The PDK used here is ASAP7 with modified .lib files: the timing, capacitance and power values were changed, while the .lef, .gds and wire RC files are unchanged. All results below are for the modified .lib, and differ from what the original PDK gives.

`config.mk`:
```
export PLATFORM = asap7
export DESIGN_NAME = elevator_scheduler
export DESIGN_NICKNAME = d
export VERILOG_FILES = /design/src/rtl/elevator_pkg.sv /design/src/rtl/elevator_scheduler_call_lookahead.sv /design/src/rtl/elevator_scheduler.sv
export SDC_FILE = /design/constraint.sdc
export NUM_CORES = 1
export LEC_CHECK = 0
export ABC_AREA = 1
export BC_NLDM_LIB_FILES = /design/modified/asap7sc7p5t_AO_RVT_FF_nldm_211120.lib /design/modified/asap7sc7p5t_INVBUF_RVT_FF_nldm_220122.lib /design/modified/asap7sc7p5t_OA_RVT_FF_nldm_211120.lib /design/modified/asap7sc7p5t_SIMPLE_RVT_FF_nldm_211120.lib /design/modified/asap7sc7p5t_SEQ_RVT_FF_nldm_220123.lib
export BUFFER_PORTS_ARGS = -buffer_cell BUFx4_ASAP7_75t_R
export CAP_MARGIN = 15
export CORE_ASPECT_RATIO = 0.7
export CORE_UTILIZATION = 43
export CORNER = BC
export CTS_CLUSTER_DIAMETER = 50
export CTS_CLUSTER_SIZE = 8
export DETAILED_ROUTE_END_ITERATION = 7
export MAX_ROUTING_LAYER = M5
export PLACE_DENSITY_LB_ADDON = 0.1
export SLEW_MARGIN = 20
export SYNTH_ARGS = -nofsm -noshare
export SYNTH_HDL_FRONTEND = slang
export SYNTH_SLANG_ARGS = --single-unit
```
`constraint.sdc`:
```
# times in ps, capacitances in fF
create_clock -name clk -period 980 [get_ports clk]
set_input_delay 0 -clock clk [delete_from_list [all_inputs] [get_ports clk]]
set_output_delay 0 -clock clk [all_outputs]
set_load 5 [all_outputs]
```
`src/rtl/elevator_pkg.sv`:
```
// Shared constants and encodings for the elevator scheduler.
// Imported by the scheduler top and its call look-ahead helper.
package elevator_pkg;

    localparam int NFLOORS = 8;
    localparam int FLOOR_W = 3;
    localparam int CNT_W   = 3;

    typedef enum logic [1:0] {
        S_IDLE   = 2'd0,
        S_MOVING = 2'd1,
        S_DOOR   = 2'd2
    } state_e;

    localparam logic DIR_UP   = 1'b1;
    localparam logic DIR_DOWN = 1'b0;

    localparam int ST_UP     = 3;
    localparam int ST_DOWN   = 2;
    localparam int ST_OPEN   = 1;
    localparam int ST_CLOSED = 0;

endpackage

```
`src/rtl/elevator_scheduler_call_lookahead.sv`:
```
// Summarises the pending calls relative to one floor and one travel direction.
// Purely combinational; the scheduler uses one copy for the current floor and one for the next.
module call_lookahead
    import elevator_pkg::*;
(
    input  logic [NFLOORS-1:0] up_pend,
    input  logic [NFLOORS-1:0] down_pend,
    input  logic [NFLOORS-1:0] car_pend,
    input  logic [FLOOR_W-1:0] floor,
    input  logic               dir,
    output logic               above,
    output logic               below,
    output logic               here_any,
    output logic               here_dir,
    output logic               beyond_in_dir
);

    logic [NFLOORS-1:0] any_pend;

    always_comb begin
        any_pend = up_pend | down_pend | car_pend;
        above    = 1'b0;
        below    = 1'b0;
        for (int i = 0; i < NFLOORS; i++) begin
            if (i > int'(floor)) above = above | any_pend[i];
            if (i < int'(floor)) below = below | any_pend[i];
        end
        here_any      = any_pend[floor];
        here_dir      = (dir == DIR_UP) ? up_pend[floor] : down_pend[floor];
        beyond_in_dir = (dir == DIR_UP) ? above : below;
    end

endmodule

```
`src/rtl/elevator_scheduler.sv`:
```
// SCAN elevator sequencer: latches calls, picks direction, steps floors on ticks, times the door.
// Every output comes straight from a flop.
module elevator_scheduler
    import elevator_pkg::*;
#(
    parameter int TRAVEL_TICKS = 2,
    parameter int DOOR_TICKS   = 3
) (
    input  logic               clk,
    input  logic               rst,
    input  logic               tick,
    input  logic [NFLOORS-1:0] up_req,
    input  logic [NFLOORS-1:0] down_req,
    input  logic [NFLOORS-1:0] car_req,
    input  logic               door_open_btn,
    input  logic               door_close_btn,
    output logic [FLOOR_W-1:0] floor,
    output logic [CNT_W-1:0]   countdown,
    output logic [3:0]         status,
    output logic [NFLOORS-1:0] up_pending,
    output logic [NFLOORS-1:0] down_pending,
    output logic [NFLOORS-1:0] car_pending,
    output logic               nextup,
    output logic               nextdown
);

    localparam logic [CNT_W-1:0] TRAVEL_LOAD = CNT_W'(TRAVEL_TICKS);
    localparam logic [CNT_W-1:0] DOOR_LOAD   = CNT_W'(DOOR_TICKS);

    state_e             state_q, state_d;
    logic               dir_q, dir_d;
    logic [FLOOR_W-1:0] floor_q, floor_d;
    logic [CNT_W-1:0]   cnt_q, cnt_d;
    logic [NFLOORS-1:0] up_q, up_d, down_q, down_d, car_q, car_d;
    logic [3:0]         status_q, status_d;
    logic               nextup_q, nextup_d, nextdown_q, nextdown_d;

    logic               cur_above, cur_below, cur_any, cur_dir_hit, cur_beyond;
    logic               nxt_above, nxt_below, nxt_any, nxt_dir_hit, nxt_beyond;
    logic [FLOOR_W-1:0] nxt_floor;

    logic [NFLOORS-1:0] clr_up, clr_down, clr_car;
    logic               enter_door, ent_keep, reload;
    logic [FLOOR_W-1:0] ent_floor;
    logic               req_in_dir, req_opp, opp_pend;

    assign nxt_floor = (dir_q == DIR_UP)
                     ? ((floor_q == FLOOR_W'(NFLOORS - 1)) ? floor_q : floor_q + 1'b1)
                     : ((floor_q == '0) ? floor_q : floor_q - 1'b1);

    call_lookahead u_cur (
        .up_pend(up_q), .down_pend(down_q), .car_pend(car_q),
        .floor(floor_q), .dir(dir_q),
        .above(cur_above), .below(cur_below), .here_any(cur_any),
        .here_dir(cur_dir_hit), .beyond_in_dir(cur_beyond)
    );

    call_lookahead u_nxt (
        .up_pend(up_q), .down_pend(down_q), .car_pend(car_q),
        .floor(nxt_floor), .dir(dir_q),
        .above(nxt_above), .below(nxt_below), .here_any(nxt_any),
        .here_dir(nxt_dir_hit), .beyond_in_dir(nxt_beyond)
    );

    // NOTE: state flops use non-blocking assignments so every flop samples pre-edge values.
    always_ff @(posedge clk or posedge rst) begin
        if (rst) begin
            state_q    <= S_IDLE;
            dir_q      <= DIR_UP;
            floor_q    <= '0;
            cnt_q      <= '0;
            up_q       <= '0;
            down_q     <= '0;
            car_q      <= '0;
            status_q   <= 4'b0001;
            nextup_q   <= 1'b0;
            nextdown_q <= 1'b0;
        end else begin
            state_q    <= state_d;
            dir_q      <= dir_d;
            floor_q    <= floor_d;
            cnt_q      <= cnt_d;
            up_q       <= up_d;
            down_q     <= down_d;
            car_q      <= car_d;
            status_q   <= status_d;
            nextup_q   <= nextup_d;
            nextdown_q <= nextdown_d;
        end
    end

    always_comb begin
        // NOTE: every variable gets a default here so no path can infer a latch.
        state_d    = state_q;
        dir_d      = dir_q;
        floor_d    = floor_q;
        cnt_d      = cnt_q;
        clr_up     = '0;
        clr_down   = '0;
        clr_car    = '0;
        enter_door = 1'b0;
        ent_keep   = 1'b0;
        ent_floor  = floor_q;
        reload     = 1'b0;
        req_in_dir = (dir_q == DIR_UP) ? up_req[floor_q]   : down_req[floor_q];
        req_opp    = (dir_q == DIR_UP) ? down_req[floor_q] : up_req[floor_q];
        opp_pend   = (dir_q == DIR_UP) ? down_q[floor_q]   : up_q[floor_q];

        case (state_q)
            S_IDLE: begin
                if (cur_any) begin
                    enter_door = 1'b1;
                    ent_keep   = cur_dir_hit | cur_beyond;
                end else if (cur_above && (dir_q == DIR_UP || !cur_below)) begin
                    state_d = S_MOVING;
                    dir_d   = DIR_UP;
                    cnt_d   = TRAVEL_LOAD;
                end else if (cur_below) begin
                    state_d = S_MOVING;
                    dir_d   = DIR_DOWN;
                    cnt_d   = TRAVEL_LOAD;
                end
            end
            S_MOVING: begin
                if (tick) begin
                    if (cnt_q == CNT_W'(1)) begin
                        floor_d = nxt_floor;
                        if (car_q[nxt_floor] | nxt_dir_hit | (nxt_any & ~nxt_beyond)) begin
                            enter_door = 1'b1;
                            ent_floor  = nxt_floor;
                            ent_keep   = nxt_dir_hit | nxt_beyond;
                        end else if (!nxt_beyond) begin
                            state_d = S_IDLE;
                            cnt_d   = '0;
                        end else begin
                            cnt_d = TRAVEL_LOAD;
                        end
                    end else begin
                        cnt_d = cnt_q - 1'b1;
                    end
                end
            end
            S_DOOR: begin
                if (cnt_q == '0) begin
                    state_d = S_IDLE;
                end else begin
                    // Calls answered by the open door are swallowed and restart the dwell.
                    clr_car[floor_q] = 1'b1;
                    if (cur_dir_hit | req_in_dir | cur_beyond) begin
                        if (dir_q == DIR_UP) clr_up[floor_q] = 1'b1;
                        else                 clr_down[floor_q] = 1'b1;
                    end else if (opp_pend | req_opp) begin
                        if (dir_q == DIR_UP) clr_down[floor_q] = 1'b1;
                        else                 clr_up[floor_q] = 1'b1;
                        dir_d = ~dir_q;
                    end
                    reload = car_req[floor_q] | (clr_up[floor_q] & up_req[floor_q])
                           | (clr_down[floor_q] & down_req[floor_q]);
                    if (door_close_btn)              cnt_d = '0;
                    else if (door_open_btn || reload) cnt_d = DOOR_LOAD;
                    else if (tick)                   cnt_d = cnt_q - 1'b1;
                end
            end
            default: state_d = S_IDLE;
        endcase

        if (enter_door) begin
            state_d            = S_DOOR;
            cnt_d              = DOOR_LOAD;
            clr_car[ent_floor] = 1'b1;
            // Keep direction if there is work in it, otherwise serve the opposite hall call.
            if ((dir_q == DIR_UP) == ent_keep) clr_up[ent_floor] = 1'b1;
            else                               clr_down[ent_floor] = 1'b1;
            if (!ent_keep) dir_d = ~dir_q;
        end

        up_d   = (up_q | up_req) & ~clr_up;
        down_d = (down_q | down_req) & ~clr_down;
        car_d  = (car_q | car_req) & ~clr_car;
    end

    always_comb begin
        status_d = '0;
        case (state_d)
            S_MOVING: status_d[(dir_d == DIR_UP) ? ST_UP : ST_DOWN] = 1'b1;
            S_DOOR:   status_d[ST_OPEN] = 1'b1;
            default:  status_d[ST_CLOSED] = 1'b1;
        endcase
        nextup_d   = (state_d == S_DOOR) && (dir_d == DIR_UP);
        nextdown_d = (state_d == S_DOOR) && (dir_d == DIR_DOWN);
    end

    assign floor        = floor_q;
    assign countdown    = cnt_q;
    assign status       = status_q;
    assign up_pending   = up_q;
    assign down_pending = down_q;
    assign car_pending  = car_q;
    assign nextup       = nextup_q;
    assign nextdown     = nextdown_q;

endmodule

```
`asap7_excerpts/config.mk`:
```
# From asap7/config.mk (excerpt)
# The design's config.mk overrides what is set with ?=.
export DONT_USE_CELLS          = *x1p*_ASAP7* *xp*_ASAP7*
export DONT_USE_CELLS          += SDF* ICG*
export IO_PLACER_H             ?= M4
export IO_PLACER_V             ?= M5
export PLACE_DENSITY ?= 0.60
export MIN_ROUTING_LAYER       ?= M2
export MIN_CLK_ROUTING_LAYER   ?= M4
export MAX_ROUTING_LAYER       ?= M7
```
`asap7_excerpts/tech.lef`:
```
# From asap7/lef/asap7_tech_1x_201209.lef (excerpt)
LAYER M2
  TYPE ROUTING ;
  DIRECTION HORIZONTAL ;
  WIDTH 0.018 ;
  PITCH 0.045 0.036 ;
END M2
LAYER M3
  TYPE ROUTING ;
  DIRECTION VERTICAL ;
  PITCH 0.036 ;
  WIDTH 0.018 ;
END M3
LAYER M4
  TYPE ROUTING ;
  DIRECTION HORIZONTAL ;
  PITCH 0.048 ;
  WIDTH 0.024 ;
END M4
LAYER M5
  TYPE ROUTING ;
  DIRECTION VERTICAL ;
  PITCH 0.048 ;
  WIDTH 0.024 ;
END M5
LAYER M6
  TYPE ROUTING ;
  DIRECTION HORIZONTAL ;
  PITCH 0.064 ;
  WIDTH 0.032 ;
END M6
LAYER M7
  TYPE ROUTING ;
  DIRECTION VERTICAL ;
  PITCH 0.064 ;
  WIDTH 0.032 ;
  TYPE ROUTING ;
  DIRECTION VERTICAL ;
END M7
# From asap7/lef/asap7sc7p5t_28_R_1x_220121a.lef (excerpt)
SITE asap7sc7p5t
  CLASS CORE ;
  SIZE 0.054 BY 0.270 ;
END asap7sc7p5t
```
`asap7_excerpts/setRC.tcl`:
```
# From asap7/setRC.tcl (excerpt)
# kohm/um and fF/um, for estimates until the routed wires are extracted.
set_layer_rc -layer M2 -resistance 4.62311E-02 -capacitance 1.84542E-01
set_layer_rc -layer M3 -resistance 3.63251E-02 -capacitance 1.53955E-01
set_layer_rc -layer M4 -resistance 2.03083E-02 -capacitance 1.89434E-01
set_layer_rc -layer M5 -resistance 1.93005E-02 -capacitance 1.71593E-01
set_layer_rc -layer M6 -resistance 1.18619E-02 -capacitance 1.76146E-01
set_layer_rc -layer M7 -resistance 1.25311E-02 -capacitance 1.47030E-01
set_wire_rc -signal -resistance 3.23151E-02 -capacitance 1.73323E-01
set_wire_rc -clock -resistance 5.13971E-02 -capacitance 1.44549E-01
```
`asap7_excerpts/modified/cells.lib`:
```
/* modified .lib: these are not the original PDK's values */
/* Excerpt of the modified library that the flow read. It holds, for a selection of cell families,
   the type with the most instances after synthesis of the first run. It also covers part of the
   worst setup path after synthesis of the first run. Delay tables are given for some arcs of that
   path, cut to the rows and columns near its slews and loads. The other tables are samples, cut to
   their first index points. Units and nominal conditions, the same in each file, are given once.
   Other cells, attributes and tables are omitted. */
/* /design/modified/asap7sc7p5t_AO_RVT_FF_nldm_211120.lib (modified) */
library (asap7sc7p5t_AO_RVT_FF_nldm_211120) {
  delay_model : table_lookup;
  capacitive_load_unit (1,ff);
  leakage_power_unit : "1pW";
  time_unit : "1ps";
  voltage_unit : "1V";
  nom_voltage : 0.77;
  lu_table_template (delay_template_7x7_x1) {
    variable_1 : input_net_transition;
    variable_2 : total_output_net_capacitance;
  }
  cell (AO21x1_ASAP7_75t_R) {
    area : 0.08748;
    leakage_power () {
      value : 48.3889;
    }
    pin (Y) {
      direction : output;
      function : "(A1 * A2) + (B)";
      max_capacitance : 46.08;
    }
    pin (A1) {
      direction : input;
      capacitance : 0.545607;
    }
    pin (A2) {
      direction : input;
      capacitance : 0.558072;
    }
    pin (B) {
      direction : input;
      capacitance : 0.558327;
    }
  }
  cell (AOI21x1_ASAP7_75t_R) {
    area : 0.11664;
    pin (Y) {
      direction : output;
      function : "(!A1 * !B) + (!A2 * !B)";
      max_capacitance : 23.04;
      timing () {
        related_pin : "A1";
        timing_sense : negative_unate;
        timing_type : combinational;
        cell_rise (delay_template_7x7_x1) {
          index_1 ("10, 20, 40");
          index_2 ("0.36, 0.72, 1.44");
          values ( \
            "12.2969, 14.3474, 17.9226", \
            "14.5866, 16.9476, 21.163", \
            "17.9627, 20.9036, 25.9853" \
          );
        }
      }
    }
    pin (A1) {
      direction : input;
      capacitance : 1.09102;
    }
    pin (A2) {
      direction : input;
      capacitance : 0.958998;
    }
    pin (B) {
      direction : input;
      capacitance : 1.09263;
    }
  }
}
/* /design/modified/asap7sc7p5t_INVBUF_RVT_FF_nldm_220122.lib (modified) */
library (asap7sc7p5t_INVBUF_RVT_FF_nldm_211120) {
  lu_table_template (delay_template_7x7_x1) {
    variable_1 : input_net_transition;
    variable_2 : total_output_net_capacitance;
  }
  power_lut_template (power_template_7x7_x1) {
    variable_1 : input_transition_time;
    variable_2 : total_output_net_capacitance;
  }
  cell (BUFx2_ASAP7_75t_R) {
    area : 0.0729;
    leakage_power () {
      value : 53.9267;
    }
    pin (Y) {
      direction : output;
      function : "A";
      max_capacitance : 92.16;
    }
    pin (A) {
      direction : input;
      capacitance : 0.750155;
    }
  }
  cell (BUFx6f_ASAP7_75t_R) {
    area : 0.1458;
    pin (Y) {
      direction : output;
      function : "A";
      max_capacitance : 184.32;
      timing () {
        related_pin : "A";
        timing_sense : positive_unate;
        timing_type : combinational;
        cell_fall (delay_template_7x7_x1) {
          index_1 ("10, 20, 40");
          index_2 ("2.88, 5.76, 11.52");
          values ( \
            "18.8448, 21.1276, 25.0205", \
            "23.1812, 25.4994, 29.3209", \
            "29.4051, 31.8519, 35.8507" \
          );
        }
      }
    }
    pin (A) {
      direction : input;
      capacitance : 1.73311;
    }
  }
  cell (INVx1_ASAP7_75t_R) {
    area : 0.04374;
    leakage_power () {
      value : 17.2866;
    }
    pin (Y) {
      direction : output;
      function : "!A";
      max_capacitance : 46.08;
      internal_power () {
        related_pin : "A";
        rise_power (power_template_7x7_x1) {
          index_1 ("5, 10, 20");
          index_2 ("0.72, 1.44, 2.88");
          values ( \
            "0.274761, 0.282978, 0.289721", \
            "0.264547, 0.269493, 0.274498", \
            "0.268115, 0.270047, 0.27166" \
          );
        }
      }
    }
    pin (A) {
      direction : input;
      capacitance : 0.854645;
    }
  }
  cell (INVx2_ASAP7_75t_R) {
    area : 0.05832;
    pin (Y) {
      direction : output;
      function : "!A";
      max_capacitance : 92.16;
      timing () {
        related_pin : "A";
        timing_sense : negative_unate;
        timing_type : combinational;
        cell_fall (delay_template_7x7_x1) {
          index_1 ("20, 40, 80");
          index_2 ("2.88, 5.76");
          values ( \
            "14.1777, 20.3774", \
            "18.184, 26.462", \
            "22.9668, 33.9689" \
          );
        }
      }
    }
    pin (A) {
      direction : input;
      capacitance : 1.65056;
    }
  }
}
/* /design/modified/asap7sc7p5t_OA_RVT_FF_nldm_211120.lib (modified) */
library (asap7sc7p5t_OA_RVT_FF_nldm_211120) {
  lu_table_template (delay_template_7x7_x1) {
    variable_1 : input_net_transition;
    variable_2 : total_output_net_capacitance;
  }
  cell (OAI21x1_ASAP7_75t_R) {
    area : 0.11664;
    pin (Y) {
      direction : output;
      function : "(!A1 * !A2) + (!B)";
      max_capacitance : 46.08;
      timing () {
        related_pin : "A2";
        timing_sense : negative_unate;
        timing_type : combinational;
        cell_fall (delay_template_7x7_x1) {
          index_1 ("20, 40");
          index_2 ("1.44, 2.88, 5.76, 11.52");
          values ( \
            "19.8007, 26.0639, 37.7502, 60.1226", \
            "24.1369, 31.5485, 44.5125, 68.1599" \
          );
        }
      }
    }
    pin (A1) {
      direction : input;
      capacitance : 1.15247;
    }
    pin (A2) {
      direction : input;
      capacitance : 1.0034;
    }
    pin (B) {
      direction : input;
      capacitance : 1.28237;
    }
  }
  cell (OAI22x1_ASAP7_75t_R) {
    area : 0.1458;
    leakage_power () {
      value : 63.6413;
    }
    pin (Y) {
      direction : output;
      function : "(!A1 * !A2) + (!B1 * !B2)";
      max_capacitance : 46.08;
    }
    pin (A1) {
      direction : input;
      capacitance : 1.11381;
    }
    pin (A2) {
      direction : input;
      capacitance : 1.24173;
    }
    pin (B1) {
      direction : input;
      capacitance : 1.02708;
    }
    pin (B2) {
      direction : input;
      capacitance : 1.16181;
    }
  }
}
/* /design/modified/asap7sc7p5t_SIMPLE_RVT_FF_nldm_211120.lib (modified) */
library (asap7sc7p5t_SIMPLE_RVT_FF_nldm_250407) {
  lu_table_template (delay_template_7x7) {
    variable_1 : input_net_transition;
    variable_2 : total_output_net_capacitance;
  }
  power_lut_template (power_template_7x7) {
    variable_1 : input_transition_time;
    variable_2 : total_output_net_capacitance;
  }
  cell (AND2x2_ASAP7_75t_R) {
    area : 0.08748;
    cell_leakage_power : 36.5558;
    leakage_power () {
      value : 36.5558;
    }
    pin (Y) {
      direction : output;
      function : "(A * B)";
      max_capacitance : 92.16;
      timing () {
        related_pin : "A";
        timing_sense : positive_unate;
        timing_type : combinational;
        cell_rise (delay_template_7x7) {
          index_1 ("5, 10, 20");
          index_2 ("1.44, 2.88");
          values ( \
            "19.3509, 22.6644", \
            "20.6426, 23.9529", \
            "22.9477, 26.2755" \
          );
        }
      }
    }
    pin (A) {
      direction : input;
      capacitance : 0.582493;
    }
    pin (B) {
      direction : input;
      capacitance : 0.594321;
    }
  }
  cell (MAJx2_ASAP7_75t_R) {
    area : 0.13122;
    cell_leakage_power : 55.6009;
    leakage_power () {
      value : 55.6009;
    }
    pin (Y) {
      direction : output;
      function : "(A * B) + (A * C) + (B * C)";
      max_capacitance : 92.16;
      timing () {
        related_pin : "A";
        timing_sense : positive_unate;
        timing_type : combinational;
        cell_rise (delay_template_7x7) {
          index_1 ("5, 10, 20");
          index_2 ("1.44, 2.88, 5.76");
          values ( \
            "29.1377, 33.6457, 41.3575", \
            "31.6701, 36.1711, 43.8642", \
            "36.6795, 41.1672, 48.8423" \
          );
        }
      }
    }
    pin (A) {
      direction : input;
      capacitance : 0.600681;
    }
    pin (B) {
      direction : input;
      capacitance : 1.13814;
    }
    pin (C) {
      direction : input;
      capacitance : 0.980125;
    }
  }
  cell (NAND2x1_ASAP7_75t_R) {
    area : 0.08748;
    cell_leakage_power : 28.4789;
    leakage_power () {
      value : 28.4789;
    }
    pin (Y) {
      direction : output;
      function : "(!A) + (!B)";
      max_capacitance : 46.08;
      timing () {
        related_pin : "B";
        timing_sense : negative_unate;
        timing_type : combinational;
        cell_fall (delay_template_7x7) {
          index_1 ("20, 40");
          index_2 ("0.72, 1.44, 2.88");
          values ( \
            "7.52647, 9.95867, 13.8238", \
            "9.01385, 12.2779, 17.3905" \
          );
        }
      }
      internal_power () {
        related_pin : "B";
        rise_power (power_template_7x7) {
          index_1 ("5, 10");
          index_2 ("0.72, 1.44, 2.88");
          values ( \
            "0.284891, 0.311478, 0.335805", \
            "0.259838, 0.282905, 0.309735" \
          );
        }
      }
    }
    pin (A) {
      direction : input;
      capacitance : 1.20846;
    }
    pin (B) {
      direction : input;
      capacitance : 1.21022;
    }
  }
  cell (NOR2x1_ASAP7_75t_R) {
    area : 0.08748;
    cell_leakage_power : 34.8634;
    leakage_power () {
      value : 34.8634;
    }
    pin (Y) {
      direction : output;
      function : "(!A * !B)";
      max_capacitance : 46.08;
      timing () {
        related_pin : "A";
        timing_sense : negative_unate;
        timing_type : combinational;
        cell_fall (delay_template_7x7) {
          index_1 ("80, 160");
          index_2 ("0.72, 1.44");
          values ( \
            "27.4541, 33.3242", \
            "36.2332, 43.818" \
          );
        }
      }
    }
    pin (A) {
      direction : input;
      capacitance : 1.02407;
    }
    pin (B) {
      direction : input;
      capacitance : 1.03794;
    }
  }
  cell (OR2x2_ASAP7_75t_R) {
    area : 0.08748;
    cell_leakage_power : 46.9916;
    leakage_power () {
      value : 46.9916;
    }
    pin (Y) {
      direction : output;
      function : "(A) + (B)";
      max_capacitance : 92.16;
      timing () {
        related_pin : "A";
        timing_sense : positive_unate;
        timing_type : combinational;
        cell_rise (delay_template_7x7) {
          index_1 ("5, 10");
          index_2 ("1.44, 2.88");
          values ( \
            "25.1393, 29.2846", \
            "27.8861, 32.0207" \
          );
        }
      }
    }
    pin (A) {
      direction : input;
      capacitance : 0.72339;
    }
    pin (B) {
      direction : input;
      capacitance : 0.720773;
    }
  }
  cell (TIEHIx1_ASAP7_75t_R) {
    area : 0.04374;
    cell_leakage_power : 0.709174;
    leakage_power () {
      value : 0.709174;
    }
    pin (H) {
      direction : output;
      function : "1";
    }
  }
  cell (XNOR2x2_ASAP7_75t_R) {
    area : 0.16038;
    cell_leakage_power : 123.492;
    leakage_power () {
      value : 123.492;
    }
    pin (Y) {
      direction : output;
      function : "(A * B) + (!A * !B)";
      max_capacitance : 92.16;
      timing () {
        related_pin : "A";
        timing_sense : non_unate;
        timing_type : combinational;
        cell_rise (delay_template_7x7) {
          index_1 ("5, 10");
          index_2 ("1.44, 2.88, 5.76");
          values ( \
            "21.5647, 23.9228, 28.1564", \
            "22.7663, 25.13, 29.3594" \
          );
        }
      }
    }
    pin (A) {
      direction : input;
      capacitance : 1.40691;
    }
    pin (B) {
      direction : input;
      capacitance : 1.31864;
    }
  }
}
/* /design/modified/asap7sc7p5t_SEQ_RVT_FF_nldm_220123.lib (modified) */
library (asap7sc7p5t_SEQ_RVT_FF_nldm_220123) {
  lu_table_template (delay_template_7x7) {
    variable_1 : input_net_transition;
    variable_2 : total_output_net_capacitance;
  }
  power_lut_template (passive_power_template_7x1) {
    variable_1 : input_transition_time;
  }
  cell (DFFASRHQNx1_ASAP7_75t_R) {
    area : 0.37908;
    leakage_power () {
      value : 141.097;
    }
    pin (QN) {
      direction : output;
      function : "IQN";
      max_capacitance : 46.08;
      timing () {
        related_pin : "CLK";
        timing_sense : non_unate;
        timing_type : rising_edge;
        cell_fall (delay_template_7x7) {
          index_1 ("5, 10, 20");
          index_2 ("2.88, 5.76");
          values ( \
            "86.4997, 104.321", \
            "89.3448, 107.161", \
            "94.5333, 112.35" \
          );
        }
      }
    }
    pin (CLK) {
      direction : input;
      capacitance : 0.442774;
      internal_power () {
        when : "(!D * !RESETN * !SETN * !QN)";
        rise_power (passive_power_template_7x1) {
          index_1 ("5, 10");
          values ( \
            "0.404745, 0.398889" \
          );
        }
      }
    }
    pin (D) {
      direction : input;
      capacitance : 0.548618;
    }
    pin (RESETN) {
      direction : input;
      capacitance : 0.70656;
    }
    pin (SETN) {
      direction : input;
      capacitance : 1.02472;
    }
    ff (IQN,IQNN) {
      clear : "!SETN";
      clocked_on : "CLK";
      next_state : "!D";
      preset : "!RESETN";
    }
  }
}
```
# results with the modified .lib
Yosys cells after proc, flatten, opt, wreduce, memory -nomap -nowiden
Index checks and enable logic that the tools add are counted.
{ "classes": {"bitwise": 53, "mux": 139, "eq_ne": 13, "n_reduce_logical": 15, "magnitude_cmp": 35, "addsub": 3} }
{ "op_table": {"columns": ["cell", "n"], "rows": [
  ["two-way mux 8 bit", 21],
  ["two-way mux 1 bit", 67],
  ["bitwise OR 8 bit", 8],
  ["two-way mux 3 bit", 18],
  ["binary-select mux 1 bit (select 3 bit)", 12],
  ["bitwise OR 1 bit", 33],
  ["AND 8 bit", 3],
  ["greater-than comparator 3 bit, first input constant", 8],
  ["NOT 8 bit", 3],
  ["two-way mux 2 bit", 11],
  ["< comparator 3 bit, first input constant", 6],
  ["greater-than comparator 2 x 3 -> 1 bit, first input constant", 4],
  ["< comparator 1 x 3 -> 1 bit, first input constant", 4],
  ["< comparator 2 x 3 -> 1 bit, first input constant", 4],
  ["< comparator 3 x 4 -> 1 bit, second input constant", 3],
  ["case mux 1 bit (2 select lines)", 5],
  ["!= test 3 bit, second input constant", 3],
  ["case mux 3 bit (3 select lines)", 1],
  ["!= test 4 bit, second input constant", 2],
  ["AND reduction 7 bit", 1],
  ["demux 1 bit (select 3 bit)", 2],
  ["greater-or-equal comparator 3 x 1 -> 1 bit, second input constant", 2],
  ["greater-than comparator 1 x 3 -> 1 bit, first input constant", 2],
  ["logical AND 1 bit", 6],
  ["other kinds (20)", 29]
]} }
{ "totals": {"out_inout_bits": 36, "register_bits": 39, "input_bits": 29, "word_cells": 268} }

Depth between registers and ports, before layout
Gate-level depths: netlist of the first run.
{ "depth": {"depth_word": 34, "mapped_depth": 25, "depth_no_buf": 24} }

Hierarchy
A second synthesis of the first run with hierarchy kept.
{ "unflattened": {"cells_unflattened": 681, "hier_area_um2": 76.705} }
{ "by_module_without_submodules": {"columns": ["mod", "n_inst", "seq_area_each_um2", "area_per_inst_um2", "cells_per_inst"], "rows": [
  ["elevator_scheduler", 1, 14.405, 59.734, 515],
  ["call_lookahead", 2, 0.000, 8.486, 83]
]} }

Least setup slack after synthesis of the first run
OpenSTA, ideal clock, no wires.
{ "synth_path": {"kind": "register -> register", "startpoint": "register dir_q", "endpoint": "register cnt_q[0] (netlist: countdown[0])", "n_path_buf": 1, "path_stages_with_launch": 18, "period_less_slack_ps": 584.7, "slack_ps": 395.3, "required_time_ps": 951.9, "t_arrival_ps": 556.7, "setup_ps": 28.1, "path_cell_list": "DFFASRHQNx1 > INVx1 > NOR2x1 > INVx1 > OAI21x1 > BUFx6f > AO21x1 > AOI21x1 > OAI21x1 > NAND2x1 > INVx2 > NAND2x2 > NAND2x2 > NAND2x2 > OAI21x1 > NAND2x2 > NAND2x1 > NAND2x1"} }
{ "synth_between": {"elab_chain_cells": 25, "word_cells_on_any_way": 103, "classes_between": "order compare: 14; eq/ne: 6; mux: 55; bitwise: 23; reduce/logical: 5"} }
{ "synth_lines": {"columns": ["item", "line_no", "source"], "rows": [
  ["start, declared", "elevator_scheduler.sv:31", "logic dir_q, dir_d;"],
  ["start signal, assigned", "elevator_scheduler.sv:80", "dir_q <= dir_d;"],
  ["two-way mux 3 bit", "elevator_scheduler.sv:48", "? ((floor_q == FLOOR_W'(NFLOORS - 1)) ? floor_q : floor_q + 1'b1)"],
  ["< comparator 1 x 3 -> 1 bit or greater-than comparator 1 x 3 -> 1 bit (tied branches)", "elevator_scheduler_call_lookahead.sv:26, elevator_scheduler_call_lookahead.sv:25", null],
  ["two-way mux 1 bit, on equally long branches", "elevator_scheduler_call_lookahead.sv:26, elevator_scheduler_call_lookahead.sv:25", null],
  ["bitwise OR 1 bit, on equally long branches", "elevator_scheduler_call_lookahead.sv:26, elevator_scheduler_call_lookahead.sv:25", null],
  ["two-way mux 1 bit, on equally long branches", "elevator_scheduler_call_lookahead.sv:26, elevator_scheduler_call_lookahead.sv:25", null],
  ["bitwise OR 1 bit, on equally long branches", "elevator_scheduler_call_lookahead.sv:26, elevator_scheduler_call_lookahead.sv:25", null],
  ["two-way mux 1 bit, on equally long branches", "elevator_scheduler_call_lookahead.sv:26, elevator_scheduler_call_lookahead.sv:25", null],
  ["bitwise OR 1 bit, on equally long branches", "elevator_scheduler_call_lookahead.sv:26, elevator_scheduler_call_lookahead.sv:25", null],
  ["[... 9 more ...]", null, null],
  ["AND 1 bit", "elevator_scheduler.sv:128", "if (car_q[nxt_floor] | nxt_dir_hit | (nxt_any & ~nxt_beyond)) begin"],
  ["bitwise OR 1 bit", "elevator_scheduler.sv:128", null],
  ["two-way mux 1 bit", "elevator_scheduler.sv:128", null],
  ["two-way mux 1 bit", "elevator_scheduler.sv:126", "if (cnt_q == CNT_W'(1)) begin"],
  ["two-way mux 1 bit", "elevator_scheduler.sv:125", "if (tick) begin"],
  ["case mux 1 bit (2 select lines)", "elevator_scheduler.sv:109", "case (state_q)"],
  ["!= test 5 bit (no line) (tied with other cells)", null, null],
  ["AND reduction 7 bit (no line)", null, null],
  ["end signal, assigned", "elevator_scheduler.sv:82", "cnt_q <= cnt_d;"],
  ["end, declared", "elevator_scheduler.sv:33", "logic [CNT_W-1:0] cnt_q, cnt_d;"]
]} }
Several ways; a longest one is shown, not always the timed one. The select of a mux whose other input is x is not followed.
A chain may end at the register's enable or synchronous reset.

Final worst setup path of the first run
{ "layout_path": {"startpoint": "register floor_q[0] (netlist: floor[0])", "endpoint": "register cnt_q[1] (netlist: countdown[1])"} }
{ "layout_between": {"elab_chain_cells": 30, "word_cells_on_any_way": 172, "classes_between": "add/sub: 2; order compare: 30; eq/ne: 7; mux: 90; bitwise: 35; reduce/logical: 8"} }
{ "layout_lines": {"columns": ["item", "line_no", "source"], "rows": [
  ["start, declared", "elevator_scheduler.sv:32", "logic [FLOOR_W-1:0] floor_q, floor_d;"],
  ["start signal, assigned", "elevator_scheduler.sv:81", "floor_q <= floor_d;"],
  ["< comparator 1 x 3 -> 1 bit or greater-than comparator 1 x 3 -> 1 bit (tied branches)", "elevator_scheduler_call_lookahead.sv:26, elevator_scheduler_call_lookahead.sv:25", null],
  ["two-way mux 1 bit, on equally long branches", "elevator_scheduler_call_lookahead.sv:26, elevator_scheduler_call_lookahead.sv:25", null],
  ["bitwise OR 1 bit, on equally long branches", "elevator_scheduler_call_lookahead.sv:26, elevator_scheduler_call_lookahead.sv:25", null],
  ["two-way mux 1 bit, on equally long branches", "elevator_scheduler_call_lookahead.sv:26, elevator_scheduler_call_lookahead.sv:25", null],
  ["bitwise OR 1 bit, on equally long branches", "elevator_scheduler_call_lookahead.sv:26, elevator_scheduler_call_lookahead.sv:25", null],
  ["two-way mux 1 bit, on equally long branches", "elevator_scheduler_call_lookahead.sv:26, elevator_scheduler_call_lookahead.sv:25", null],
  ["bitwise OR 1 bit, on equally long branches", "elevator_scheduler_call_lookahead.sv:26, elevator_scheduler_call_lookahead.sv:25", null],
  ["two-way mux 1 bit, on equally long branches", "elevator_scheduler_call_lookahead.sv:26, elevator_scheduler_call_lookahead.sv:25", null],
  ["[... 14 more ...]", null, null],
  ["bitwise OR 1 bit", "elevator_scheduler.sv:157", "reload = car_req[floor_q] | (clr_up[floor_q] & up_req[floor_q])"],
  ["bitwise OR 1 bit", "elevator_scheduler.sv:158", "| (clr_down[floor_q] & down_req[floor_q]);"],
  ["logical OR 1 bit", "elevator_scheduler.sv:160", "else if (door_open_btn || reload) cnt_d = DOOR_LOAD;"],
  ["two-way mux 3 bit", "elevator_scheduler.sv:160", null],
  ["two-way mux 3 bit", "elevator_scheduler.sv:159", "if (door_close_btn) cnt_d = '0;"],
  ["two-way mux 3 bit", "elevator_scheduler.sv:144", "if (cnt_q == '0) begin"],
  ["case mux 3 bit (3 select lines)", "elevator_scheduler.sv:109", null],
  ["two-way mux 3 bit", "elevator_scheduler.sv:167", "if (enter_door) begin"]
]} }
Several ways; a longest one is shown, not always the timed one. The select of a mux whose other input is x is not followed.

Cells and area after synthesis of the first run, for the excerpt's cell types
{ "synth_cell_usage": {"columns": ["cell_type", "n", "total_area_um2"], "rows": [
  ["NAND2x1", 164, 14.347],
  ["INVx1", 93, 4.068],
  ["NOR2x1", 39, 3.412],
  ["DFFASRHQNx1", 38, 14.405],
  ["AO21x1", 36, 3.149],
  ["AND2x2", 24, 2.100],
  ["AOI21x1", 23, 2.683],
  ["OAI22x1", 17, 2.479],
  ["BUFx2", 9, 0.656],
  ["OAI21x1", 7, 0.816],
  ["INVx2", 7, 0.408],
  ["BUFx6f", 5, 0.729],
  ["OR2x2", 4, 0.350],
  ["XNOR2x2", 1, 0.160],
  ["MAJx2", 1, 0.131],
  ["TIEHIx1", 1, 0.044],
  ["types not in the excerpt (22)", 135, 18.633],
  ["all cells", 604, 68.570]
]} }

Worst setup path after synthesis of the first run, arc by arc
OpenSTA, ideal clock, no wires.
{ "synth_path_start": {"kind": "register -> register", "launch_clk_at_ps": 0.0} }
{ "synth_arcs": {"columns": ["cell_type", "arc", "edges", "input_transition_ps", "fanout", "load_cap_fF", "cell_delay_ps"], "rows": [
  ["DFFASRHQNx1", "CLK -> QN", "rise -> fall", 0.0, 5, 3.28, 86.1],
  ["INVx1", "A -> Y", "fall -> rise", 53.2, 9, 10.75, 69.4],
  ["NOR2x1", "A -> Y", "rise -> fall", 102.8, 1, 0.85, 31.1],
  ["INVx1", "A -> Y", "fall -> rise", 36.4, 2, 2.21, 25.6],
  ["OAI21x1", "A2 -> Y", "rise -> fall", 31.7, 2, 2.58, 27.8],
  ["BUFx6f", "A -> Y", "fall -> fall", 37.6, 10, 8.30, 32.9],
  ["AO21x1", "B -> Y", "fall -> fall", 16.2, 1, 1.09, 33.0],
  ["AOI21x1", "A1 -> Y", "fall -> rise", 16.1, 1, 1.00, 17.5],
  ["OAI21x1", "A2 -> Y", "rise -> fall", 28.3, 2, 2.80, 28.0],
  ["NAND2x1", "B -> Y", "fall -> rise", 66.1, 1, 1.65, 22.0],
  ["INVx2", "A -> Y", "rise -> fall", 25.3, 2, 3.16, 15.9],
  ["NAND2x2", "B -> Y", "fall -> rise", 19.4, 7, 12.00, 25.7],
  ["NAND2x2", "B -> Y", "rise -> fall", 45.8, 8, 11.72, 26.8],
  ["NAND2x2", "B -> Y", "fall -> rise", 36.9, 5, 6.94, 23.9],
  ["OAI21x1", "A2 -> Y", "rise -> fall", 33.8, 4, 7.26, 48.5],
  ["NAND2x2", "B -> Y", "fall -> rise", 75.8, 3, 3.63, 24.5],
  ["NAND2x1", "B -> Y", "rise -> fall", 28.2, 1, 1.21, 10.0],
  ["NAND2x1", "B -> Y", "fall -> rise", 13.1, 1, 0.55, 8.0]
]} }
{ "synth_capture": {"t_arrival_ps": 556.7, "required_time_ps": 951.9, "slack_ps": 395.3} }

# results with the modified .lib
==> results.md, run 1 <==
- Nature of the critical path startpoint: flip-flop
- Setup clock skew after layout: a little over 4 ps
- Share of cells above drive strength 1: 0.2497
- CP Capture Type: flip-flop
- Hpwl dp: between 1500 and 2000 µm
- Maxcap violations: 0
- Synth area leader: DFFASRHQNx1
- Vias in the first global route: approximately 5,200
- Worst Reg-to-Reg Cells: 20
- Final #Nets: between 700 and 800
- Final Hold Slack: -0.9110 ps
- Seq cells post-synth: 38
- Max VDD drop: about 3700 µV
- Vias per cell: about 7
- Status: finished, violations left
- All-Layer GR Usage: 0.1439
- Async SR Flop Fraction: 1.000
- Hold_buf cts: 45
- Worst R2R Start: floor[0]
- Synth-to-layout area growth: 18.14%
- WL M2: between 800 and 900 µm
- Main synth FF type: DFFASRHQNx1
- Final min period: between 800 and 900 ps
- Fillers: about 860
- Seq/Total Area, Yosys: 0.2101
- WL per Instance: between 2 and 2.5 µm
- Worst R2R End: countdown[1]
- GRT Residual Overflow: 0
- M4 WL: slightly below 300 µm
- Cell Pwr Density: ~12,000 mW/mm²
- Relative slew slack: 0.3104
- Die Span Y: 12.57 µm
- Antenna diodes: 0
- FMAX: approximately 1.2 GHz
- Placed Cells: about 760
- M3 routed WL: 803 µm
- Initial Util: 0.4436
- Setup violations, final: 0
- Top cells by area in the synthesized netlist: DFFASRHQNx1 (21%), NAND2x1 (21%), NAND3x1 (11%)
- Share of the synthesized area in the top cell type: 0.2101
- Die width: about 17 µm
- Largest net degree at the start of global routing: 39
- Critical Path RT: between 1000 and 1500 ps
- Worst-path clk slew: 24 ps
- Clock sinks: 38
- Fin crit share: 0.8382
- Leak: 0.02752 µW
- Slew @ Worst Pin: 220.7 ps
- I/O Buffers: 64
- Mapped Area: ~69 µm²
- Placer Congestion: around 0.66
- Root buffer cell: BUFx4
- First-pass GRT wire length: approximately 3000 µm
- CTS tree: done
- Final Non-Filler Cells: ~800
- Final routed DRC violation total: 0
- First-pass iteration count of the detailed router: 4
- Setup bufs post-CTS: 0
- Ports: 65
- Setup TNS: 0 ps
- Initial DRC count: between 100 and 150
- Mapped Cells: approximately 600
- RSZ-0062 raised after global routing: false
- Clock Latency Late Sink: approximately 63 ps
- Clk buf depth: 2
- Maximum level of the CTS H-tree: 2
- Number of core rows: 38
- Tot Pwr: slightly below 1000 µW
- Syn_area_per_cell: about 0.11 µm²
- Synthesis Warnings: 1
- Hold Path Class: input port to async pin
- CTS resizes: 0
- Hold Fails Final Rpt: 3
- Crit path DAT: 867 ps
- Final antenna-violating net count: 0
- Worst R2R Setup Slack: between 150 and 200 ps
- Worst Path Max Fanout: 18
- CTS buffer count: 5
- Via count: 5,886
- Failing checks: hold timing
- CP Class: flip-flop to flip-flop
- Die ar.: 214.8 µm²
- Post-synthesis cell type count: 38
- Core area: between 150 and 200 µm²
- Slew Viols, Final: 0
- Total Routed Length: 1961 µm
==> how the worst max path moves through the flow <==
stage,from,end,depth (start not counted)
after global placement,floor[2],countdown[1],24
after global routing,floor[2],countdown[1],25
after detailed placement,floor[2],countdown[0],24
final,floor[0],countdown[1],20
after floorplan,dir_q,countdown[0],17
after CTS,floor[2],countdown[1],25
==> per-layer routing <==
| metal | GRT usage | vias to the layer above | share of wire |
|---|---|---|---|
| M5 | 0.02065 | 0 | 0.025 |
| M1 | - | 2171 | - |
| M2 | 0.3031 | 3157 | 0.41 |
| M3 | 0.1818 | 492 | 0.41 |
| M4 | 0.04181 | 66 | 0.15 |
| M6 | - | 0 | 0 |
| M7 | - | - | 0 |
==> through the flow <==
stage / util / cell area [µm²] / setup WS [ps]
final: 0.5241 / 81.01 / 158.5
after global routing: 0.5241 / 81.01 / 137.9
after CTS: 0.5241 / 81.01 / 169.5
after detailed placement: 0.4977 / 76.94 / 191.6
after global placement: 0.4977 / 76.94 / 193.1
after floorplan: - / 70.19 / 395.3
==> cell usage after synthesis, types with 2 or more instances <==
library cell and count:
NAND2x1 164, INVx1 93, NAND3x1 47, NOR2x1 39, DFFASRHQNx1 38, AO21x1 36
AND2x2 24, AOI21x1 23, AOI22x1 20, OAI22x1 17, AND3x1 12, NAND2x2 12
BUFx2 9, AO32x1 7, INVx2 7, OAI21x1 7, AO22x1 6, BUFx6f 5
BUFx3 4, NOR2x2 4, OR2x2 4, OA21x2 3, OR3x1 3, AOI221x1 2
BUFx4f 2, INVx3 2, INVx5 2, OR4x1 2
==> area by class of cell <==
type,instances,area [µm²],area share
multi-input combinational,438,46.77,0.5774
clock buffer,7,0.7144,0.008819
sequential,38,14.41,0.1778
tie,38,1.662,0.02052
clock inverter,1,0.07290,0.0008999
tap,76,2.216,0.02736
inverter,105,4.913,0.06066
timing repair buffer,114,10.25,0.1265
==> registers in the layout (all words and copies together) (netlist names) <==
register and count:
floor 3, up_pending 8, dir_q 1, status 3, countdown 3, state_q 2
car_pending 8, down_pending 8, nextdown 1, nextup 1
==> logic make-up (layout without fill, tap and decap cells) <==
logic type / Yosys count / in the layout / synth area share
and+or+nand+nor: 314 / 314 / 0.4661
buffers and inverters: 127 / 227 / 0.1072
AOI/OAI and AO/OA: 121 / 121 / 0.2094
DFF: 38 / 38 / 0.2101
xor gates and xnor gates: 2 / 2 / 0.004678
adders and majority gates: 1 / 1 / 0.001914
other: 1 / 38 / 0.0006379
==> cells in the final DEF, fill, tap and decap left out, types with 3 or more instances in the layout <==
cell,count
OA21x2,3
OR2x2,4
DFFASRHQNx1,38
BUFx2,45
AO32x1,7
AOI21x1,23
INVx3,3
AOI22x1,20
NOR2x2,4
BUFx3,6
OAI21x1,7
NAND3x1,47
OAI22x1,17
NOR2x1,39
INVx2,7
TIEHIx1,38
AO21x1,36
BUFx4,69
AND2x2,24
INVx1,93
NAND2x2,12
OR3x1,3
AND3x1,12
NAND2x1,164
AO22x1,6
==> worst max-delay path, stage by stage, from the launching register on <==
cell and delay (ps):
DFFASRHQNx1 157, NOR2x2 108, NAND2x1 45, AO21x1 35
OAI21x1 63, INVx1 58, NAND2x1 12, INVx1 27
AOI22x1 25, NAND2x1 15, NAND2x1 13, NAND2x1 17
INVx2 16, NAND2x2 27, NAND2x2 28, NAND2x2 29
OAI21x1 51, NAND2x2 26, NAND2x1 10, NAND2x1 9
BUFx2 20
==> power by group <==
| part | internal (µW) | switching (µW) | leakage (µW) |
|---|---|---|---|
| logic | 313 | 508 | 0.0237 |
| clock network | 22.4 | 19.4 | 0.000356 |
| registers | 105 | 20.9 | 0.00347 |
| total | 441 | 548 | 0.0275 |
No activity file was read; power rests on OpenSTA's default activity.
==> run 2, diff against run 1 <==
ABC_AREA = 0   (was 1)
clock period = 810 ps   (was 980 ps; I/O delays follow)
# results with the modified .lib
==> results.md, run 2 <==
- Nature of the critical path startpoint: flip-flop
- Share of the synthesized area in the top cell type: 0.2606 (+0.05054)
- Switching Share: 0.4334 (-0.1209)
- Core area: 123.9 µm² (-20%)
- Crit path DAT: 813 ps (-54 ps)
- Fin crit share: 0.9541 (+0.1159)
- Ports: 65 (unchanged)
- Setup TNS: 0 ps (unchanged)
- Mapped Cells: 448 (-26%)
- FMAX: 1.294 GHz (+6.3%)
- Hold Path Class: input port to async pin
- Share of cells above drive strength 1: 0.4269 (+0.1772)
- Most common cell after layout, fill and taps aside: BUFx4
- Antenna diodes: 0 (unchanged)
- Worst Path Max Fanout: 16 (-2)
- Initial DRC count: 206 (+42%)
- CTS resizes: 0 (unchanged)
- Critical Path RT: 850 ps (-175 ps)
- Status: finished, final reports clean
- Main synth FF type: DFFASRHQNx1
- CTS buffer count: 5 (unchanged)
- First-pass iteration count of the detailed router: 4 (unchanged)
- Sequential share of power: 0.182 (+0.055)
- M3 routed WL: 780 µm (-2.9%)
- Relative slew slack: 0.4928 (+0.1825)
- Die ar.: 178.6 µm² (-17%)
- Final antenna-violating net count: 0 (unchanged)
- Synth area leader: DFFASRHQNx1
- Async SR Flop Fraction: 1.000 (unchanged)
- I/O Buffers: 64 (unchanged)
- Synth cell count leaders: INVx1 (48), DFFASRHQNx1 (38), AND3x1 (34), AO21x1 (34), NAND2x1 (33)
- Max VDD drop: 2523 µV (-32%)
- Total Routed Length: 1766 µm (-9.9%)
- Seq cells post-synth: 38 (unchanged)
- Root buffer cell: BUFx4
- Die width: 15.55 µm (-9.0%)
- Most frequent cell after synthesis: INVx1
- Cell Pwr Density: 11,430 mW/mm² (-6.3%)
- Worst-path clk slew: 24 ps (about the same)
- Top cells by area in the synthesized netlist: DFFASRHQNx1 (26%), OA211x2 (5.7%), AND3x1 (5.4%)
- Final #Nets: 616 (-20%)
- Hold_buf cts: 51 (+13%)
- Clock sinks: 38 (unchanged)
- Post-synthesis cell type count: 40 (+5.3%)
- Setup clock skew after layout: 4.654 ps (+0.5837 ps)
- Synth-to-layout area growth: 23.66%
- Vias in the first global route: 4,694 (-10%)
- Clk buf depth: 2 (unchanged)
- CP Capture Type: flip-flop
- WL M2: 678 µm (-17%)
- Slew @ Worst Pin: 162.3 ps (-58.39 ps)
- Maximum level of the CTS H-tree: 2 (unchanged)
- Vias per cell: 8.206 (+14%)
- M4 WL: 269 µm (-9.1%)
- Hold Fails Final Rpt: 0 (-3)
- Mapped Area: 55.27 µm² (-19%)
- Setup ws final: 37.19 ps (-121.3 ps)
- All-Layer GR Usage: 0.1524 (+0.008572)
- RSZ-0062 raised after global routing: false
- Leak: 0.02347 µW (-15%)
- Most frequent cells in the layout: BUFx4 (69), BUFx2 (52), INVx1 (48), DFFASRHQNx1 (38), TIEHIx1 (38)
- Pre-CTS WS: 59.66 ps (-131.9 ps)
- Number of core rows: 34 (-11%)
- Die Span Y: 11.49 µm (-8.6%)
- Via count: 5,383 (-8.5%)
- Largest net degree at the start of global routing: 39 (unchanged)
- GRT Residual Overflow: 0 (unchanged)
- Maxcap violations: 0 (unchanged)
- Placer Congestion: 0.7206 (+9.6%)
- Final min period: 772.8 ps (-48.65 ps)
- P_sw: 338.8 µW (-38%)
- WL per Instance: 2.692 µm (+12%)
- Synthesis Warnings: 1 (unchanged)
- Hpwl dp: 1339 µm (-14%)
- Final routed DRC violation total: 0 (unchanged)
- Logic pwr share: 0.752 (-0.078)
- Setup violations, final: 0 (unchanged)
- Clock Latency Late Sink: 64 ps (about the same)
- Clock power frac: 0.066 (+0.024)
- Internal power: 442.8 µW (+0.52%)
- First-pass GRT wire length: 2634 µm (-10%)
- Syn_area_per_cell: 0.1234 µm² (+8.7%)
- Initial Util: 0.4460 (+0.002404)
- Seq/Total Area, Yosys: 0.2606 (+0.05054)
- CTS tree: done
- CP Class: flip-flop to flip-flop
- Slew Viols, Final: 0 (unchanged)
- Setup bufs post-CTS: 0 (unchanged)
## run 2: cell count changes in the layout (fill, tap and decap cells not counted), sizes merged, moves of 18 or more
cell,previous run,this run
AND3,12,34
AOI22,20,2
INV,106,49
NAND2,176,33
NAND3,47,8
NOR2,43,13
OA21,3,25
OA211,0,27
OR3,3,28
OR4,2,20
## run 2: path summary, 6_finish.rpt
check / slack [ps] / end / depth (start not counted) / start
setup reg to reg: 37 / down_pending[5] / 10 / floor[1]
hold / removal: 0.6 / status[2] / 5 / rst
min in group clk: 3 / down_pending[2] / 4 / down_req[2]
max in group asynchronous: 732 / dir_q / 5 / rst
setup / recovery: 37 / down_pending[5] / 10 / floor[1]
hold reg to reg: 123 / state_q[0] / 3 / state_q[0]
## run 2: worst max-delay path, cell delays in order (launching register included)
cell and delay, ps:
DFFASRHQNx1 112, INVx1 54, AO21x2 80, NAND2x1 46, OA222x2 65, AO21x1 48, AOI21x1 49, AOI21x1 79
AO21x1 43, AO22x1 85, OA222x2 80
## run 2: layout make-up
class	instances	area, µm²
multi-input combinational	331	36.26
timing repair buffer	124	11.10
tap	68	1.983
inverter	49	2.158
sequential	38	14.41
tie	38	1.662
clock buffer	8	0.7873
fill	684	55.58
## run 2: metal layers
| layer | up-vias | track usage | share of wire |
|---|---|---|---|
| M3 | 520 | 0.2093 | 0.44 |
| M1 | 1919 | - | - |
| M4 | 54 | 0.04020 | 0.15 |
| M7 | - | - | 0 |
| M2 | 2890 | 0.3030 | 0.38 |
| M6 | 0 | - | 0 |
| M5 | 0 | 0.02084 | 0.022 |
## run 2: kinds of logic (layout without fill, tap and decap cells)
group | count (synthesis) | count (layout) | synth area share
DFF | 38 | 38 | 0.2606
xor gates and xnor gates | 1 | 1 | 0.002902
buffers and inverters | 78 | 181 | 0.08256
and+or+nand+nor | 171 | 171 | 0.2891
other | 1 | 38 | 0.0007913
AOI/OAI and AO/OA | 158 | 158 | 0.3616
adders and majority gates | 1 | 1 | 0.002374
## run 2: per-stage QoR
stage	util	power (µW)	hold WS, ps	instances	instance area [µm²]
final	0.5515	781.6	0.5688	656	68.35
after global placement	0.5152	714.3	39.53	597	63.85
after CTS	0.5515	775.6	3.070	656	68.35
after detailed placement	0.5152	715.1	39.78	597	63.85
after global routing	0.5515	800.4	3.014	656	68.35
after floorplan	-	629.6	14.71	485	56.89
## run 2: power groups by stage
stage	clock [µW]	sequential [µW]	combinational, µW
5_1_grt	53.5	144	603
3_3_place_gp	0	144	570
4_1_cts	51.8	142	582
6_report	51.7	142	588
2_1_floorplan	0	141	489
3_5_place_dp	0	145	570
==> run 3, diff against run 2 <==
REMOVE_ABC_BUFFERS = 1   (was unset)
# results with the modified .lib
==> results.md, run 3 (same netlist as run 2, synthesis figures left out) <==
- Die ar.: 178.6 µm² (unchanged)
- Relative slew slack: 0.5023 (+0.009503)
- CTS tree: done
- Placer Congestion: 0.7108 (-1.4%)
- RSZ-0062 raised after global routing: false
- Placed Cells: 599 (+0.34%)
- Final routed DRC violation total: 0 (unchanged)
- Antenna diodes: 0 (unchanged)
- Die Span Y: 11.49 µm (unchanged)
- Fillers: 665 (-2.8%)
- I/O Buffers: 64 (unchanged)
- All-Layer GR Usage: 0.1506 (-0.001788)
- Most common cell after layout, fill and taps aside: BUFx4
- GRT Residual Overflow: 0 (unchanged)
- Worst-path clk slew: 26 ps (+2 ps)
- Critical Path RT: 865 ps (+15 ps)
- Share of cells above drive strength 1: 0.4315 (+0.004601)
- Max VDD drop: 2508 µV (-0.62%)
- Setup bufs post-CTS: 0 (unchanged)
- Clk buf depth: 2 (unchanged)
- Vias per cell: 8.267 (+0.75%)
- Clock Latency Late Sink: 64 ps (about the same)
- First-pass iteration count of the detailed router: 4 (unchanged)
- Number of core rows: 34 (unchanged)
- CP Class: flip-flop to flip-flop
- WL per Instance: 2.628 µm (-2.4%)
- Synth-to-layout area growth: 24.72%
- CTS buffer count: 5 (unchanged)
- Leak: 0.02387 µW (+1.7%)
- Slew @ Worst Pin: 159.3 ps (-3.041 ps)
- Slew Viols, Final: 0 (unchanged)
- WL M2: 657 µm (-3.1%)
- M4 WL: 279 µm (+3.7%)
- Final min period: 783.4 ps (+10.61 ps)
- Core area: 123.9 µm² (unchanged)
- Die width: 15.55 µm (unchanged)
- Clock sinks: 38 (unchanged)
- Tot Pwr: 799.1 µW (+2.2%)
- Total Routed Length: 1732 µm (-1.9%)
- Setup clock skew after layout: 3.806 ps (-0.8483 ps)
- HP Start: down_req[2]
- Worst Setup SP: floor[0]
- Worst Path Max Fanout: 11 (-5)
- Largest net degree at the start of global routing: 39 (unchanged)
- Hpwl dp: 1315 µm (-1.8%)
- Ports: 65 (unchanged)
- Vias in the first global route: 4,732 (+0.81%)
- Fin crit share: 0.9672 (+0.01310)
- Final antenna-violating net count: 0 (unchanged)
- Nature of the critical path startpoint: flip-flop
- Worst R2R Start: floor[0]
- Maximum level of the CTS H-tree: 2 (unchanged)
- Final Non-Filler Cells: 659 (+0.46%)
- Post-route cell area: 68.93 µm² (+0.85%)
- Placed instance area: 64.08 µm² (+0.37%)
- Hold Fails Final Rpt: 0 (unchanged)
- Final #Nets: 619 (+0.49%)
- Initial DRC count: 177 (-14%)
- Hold Path Class: input port to flip-flop
- Cell Pwr Density: 11,590 mW/mm² (+1.4%)
- Most frequent cells in the layout: BUFx4 (69), BUFx2 (52), INVx1 (47), DFFASRHQNx1 (38), TIEHIx1 (38)
- CP Capture Type: flip-flop
- Status: finished, final reports clean
- Setup violations, final: 0 (unchanged)
- Initial Util: 0.4460 (unchanged)
- Maxcap violations: 0 (unchanged)
- Via count: 5,448 (+1.2%)
- Crit path DAT: 839 ps (+26 ps)
- First-pass GRT wire length: 2608 µm (-0.99%)
- M3 routed WL: 758 µm (-2.8%)
- Root buffer cell: BUFx4
- FMAX: 1.276 GHz (-1.4%)
run 3: cell types whose count changed in the layout (fill, tap and decap cells not counted), sizes merged:
cell  before  now
BUF      132  134
INV       49   50
run 3: per-stage QoR:
stage	util	hold WS, ps	TNS (ps)	worst slack, ps
2_1_floorplan	-	14.71	-4964	-172.6
3_3_place_gp	0.5171	38.15	0	44.61
3_5_place_dp	0.5171	38.97	0	27.53
4_1_cts	0.5561	1.726	0	25.09
5_1_grt	0.5562	0.01974	0	5.332
6_report	0.5562	2.176	0	26.58
run 3: worst max-delay path, stage by stage, from the launching register on:
cell and delay, ps:
DFFASRHQNx1 120, OA21x2 67, OAI22x1 49, AOI211x1 45, OA211x2 84, OR5x1 55, AOI21x1 45, AOI21x1 77
AO21x1 65, AO22x1 81, OA211x2 82
run 3: what timing repair did:
action                                 CTS  global route
resized for setup                        0             1
endpoints found under the hold margin   63             0
hold buffers                            52             0
setup endpoints to repair                0             7
run 3: worst paths after layout:
path	end	slack, ps	cells after the start
hold reg to reg	state_q[0]	122	3
setup / recovery	nextup	27	10
setup reg to reg	nextup	27	10
min in group asynchronous	car_pending[5]	12	6
hold / removal	down_pending[2]	2	4
max in group asynchronous	status[0]	715	6
run 3: cell type report:
type / instances / area, µm² / area share
Tap cell: 68 / 1.983 / 0.02876
Timing Repair Buffer: 127 / 11.40 / 0.1654
Inverter: 49 / 2.172 / 0.03151
Sequential cell: 38 / 14.41 / 0.2090
Clock buffer: 7 / 0.9769 / 0.01417
Tie cell: 38 / 1.662 / 0.02411
Multi-Input combinational cell: 331 / 36.26 / 0.5260
Clock inverter: 1 / 0.07290 / 0.001058
run 3: report_power, final:
| group | switching (µW) | internal, µW |
|---|---|---|
| clock | 26.4 | 42.1 |
| combinational | 288 | 300 |
| sequential | 25.9 | 117 |
run 3: routing by layer:
layer | track usage | up-vias | part of all wire
M5 | 0.01993 | 0 | 0.021
M1 | - | 1925 | -
M3 | 0.2043 | 551 | 0.44
M4 | 0.04504 | 52 | 0.16
M6 | - | 0 | 0
M7 | - | - | 0
M2 | 0.2984 | 2920 | 0.38
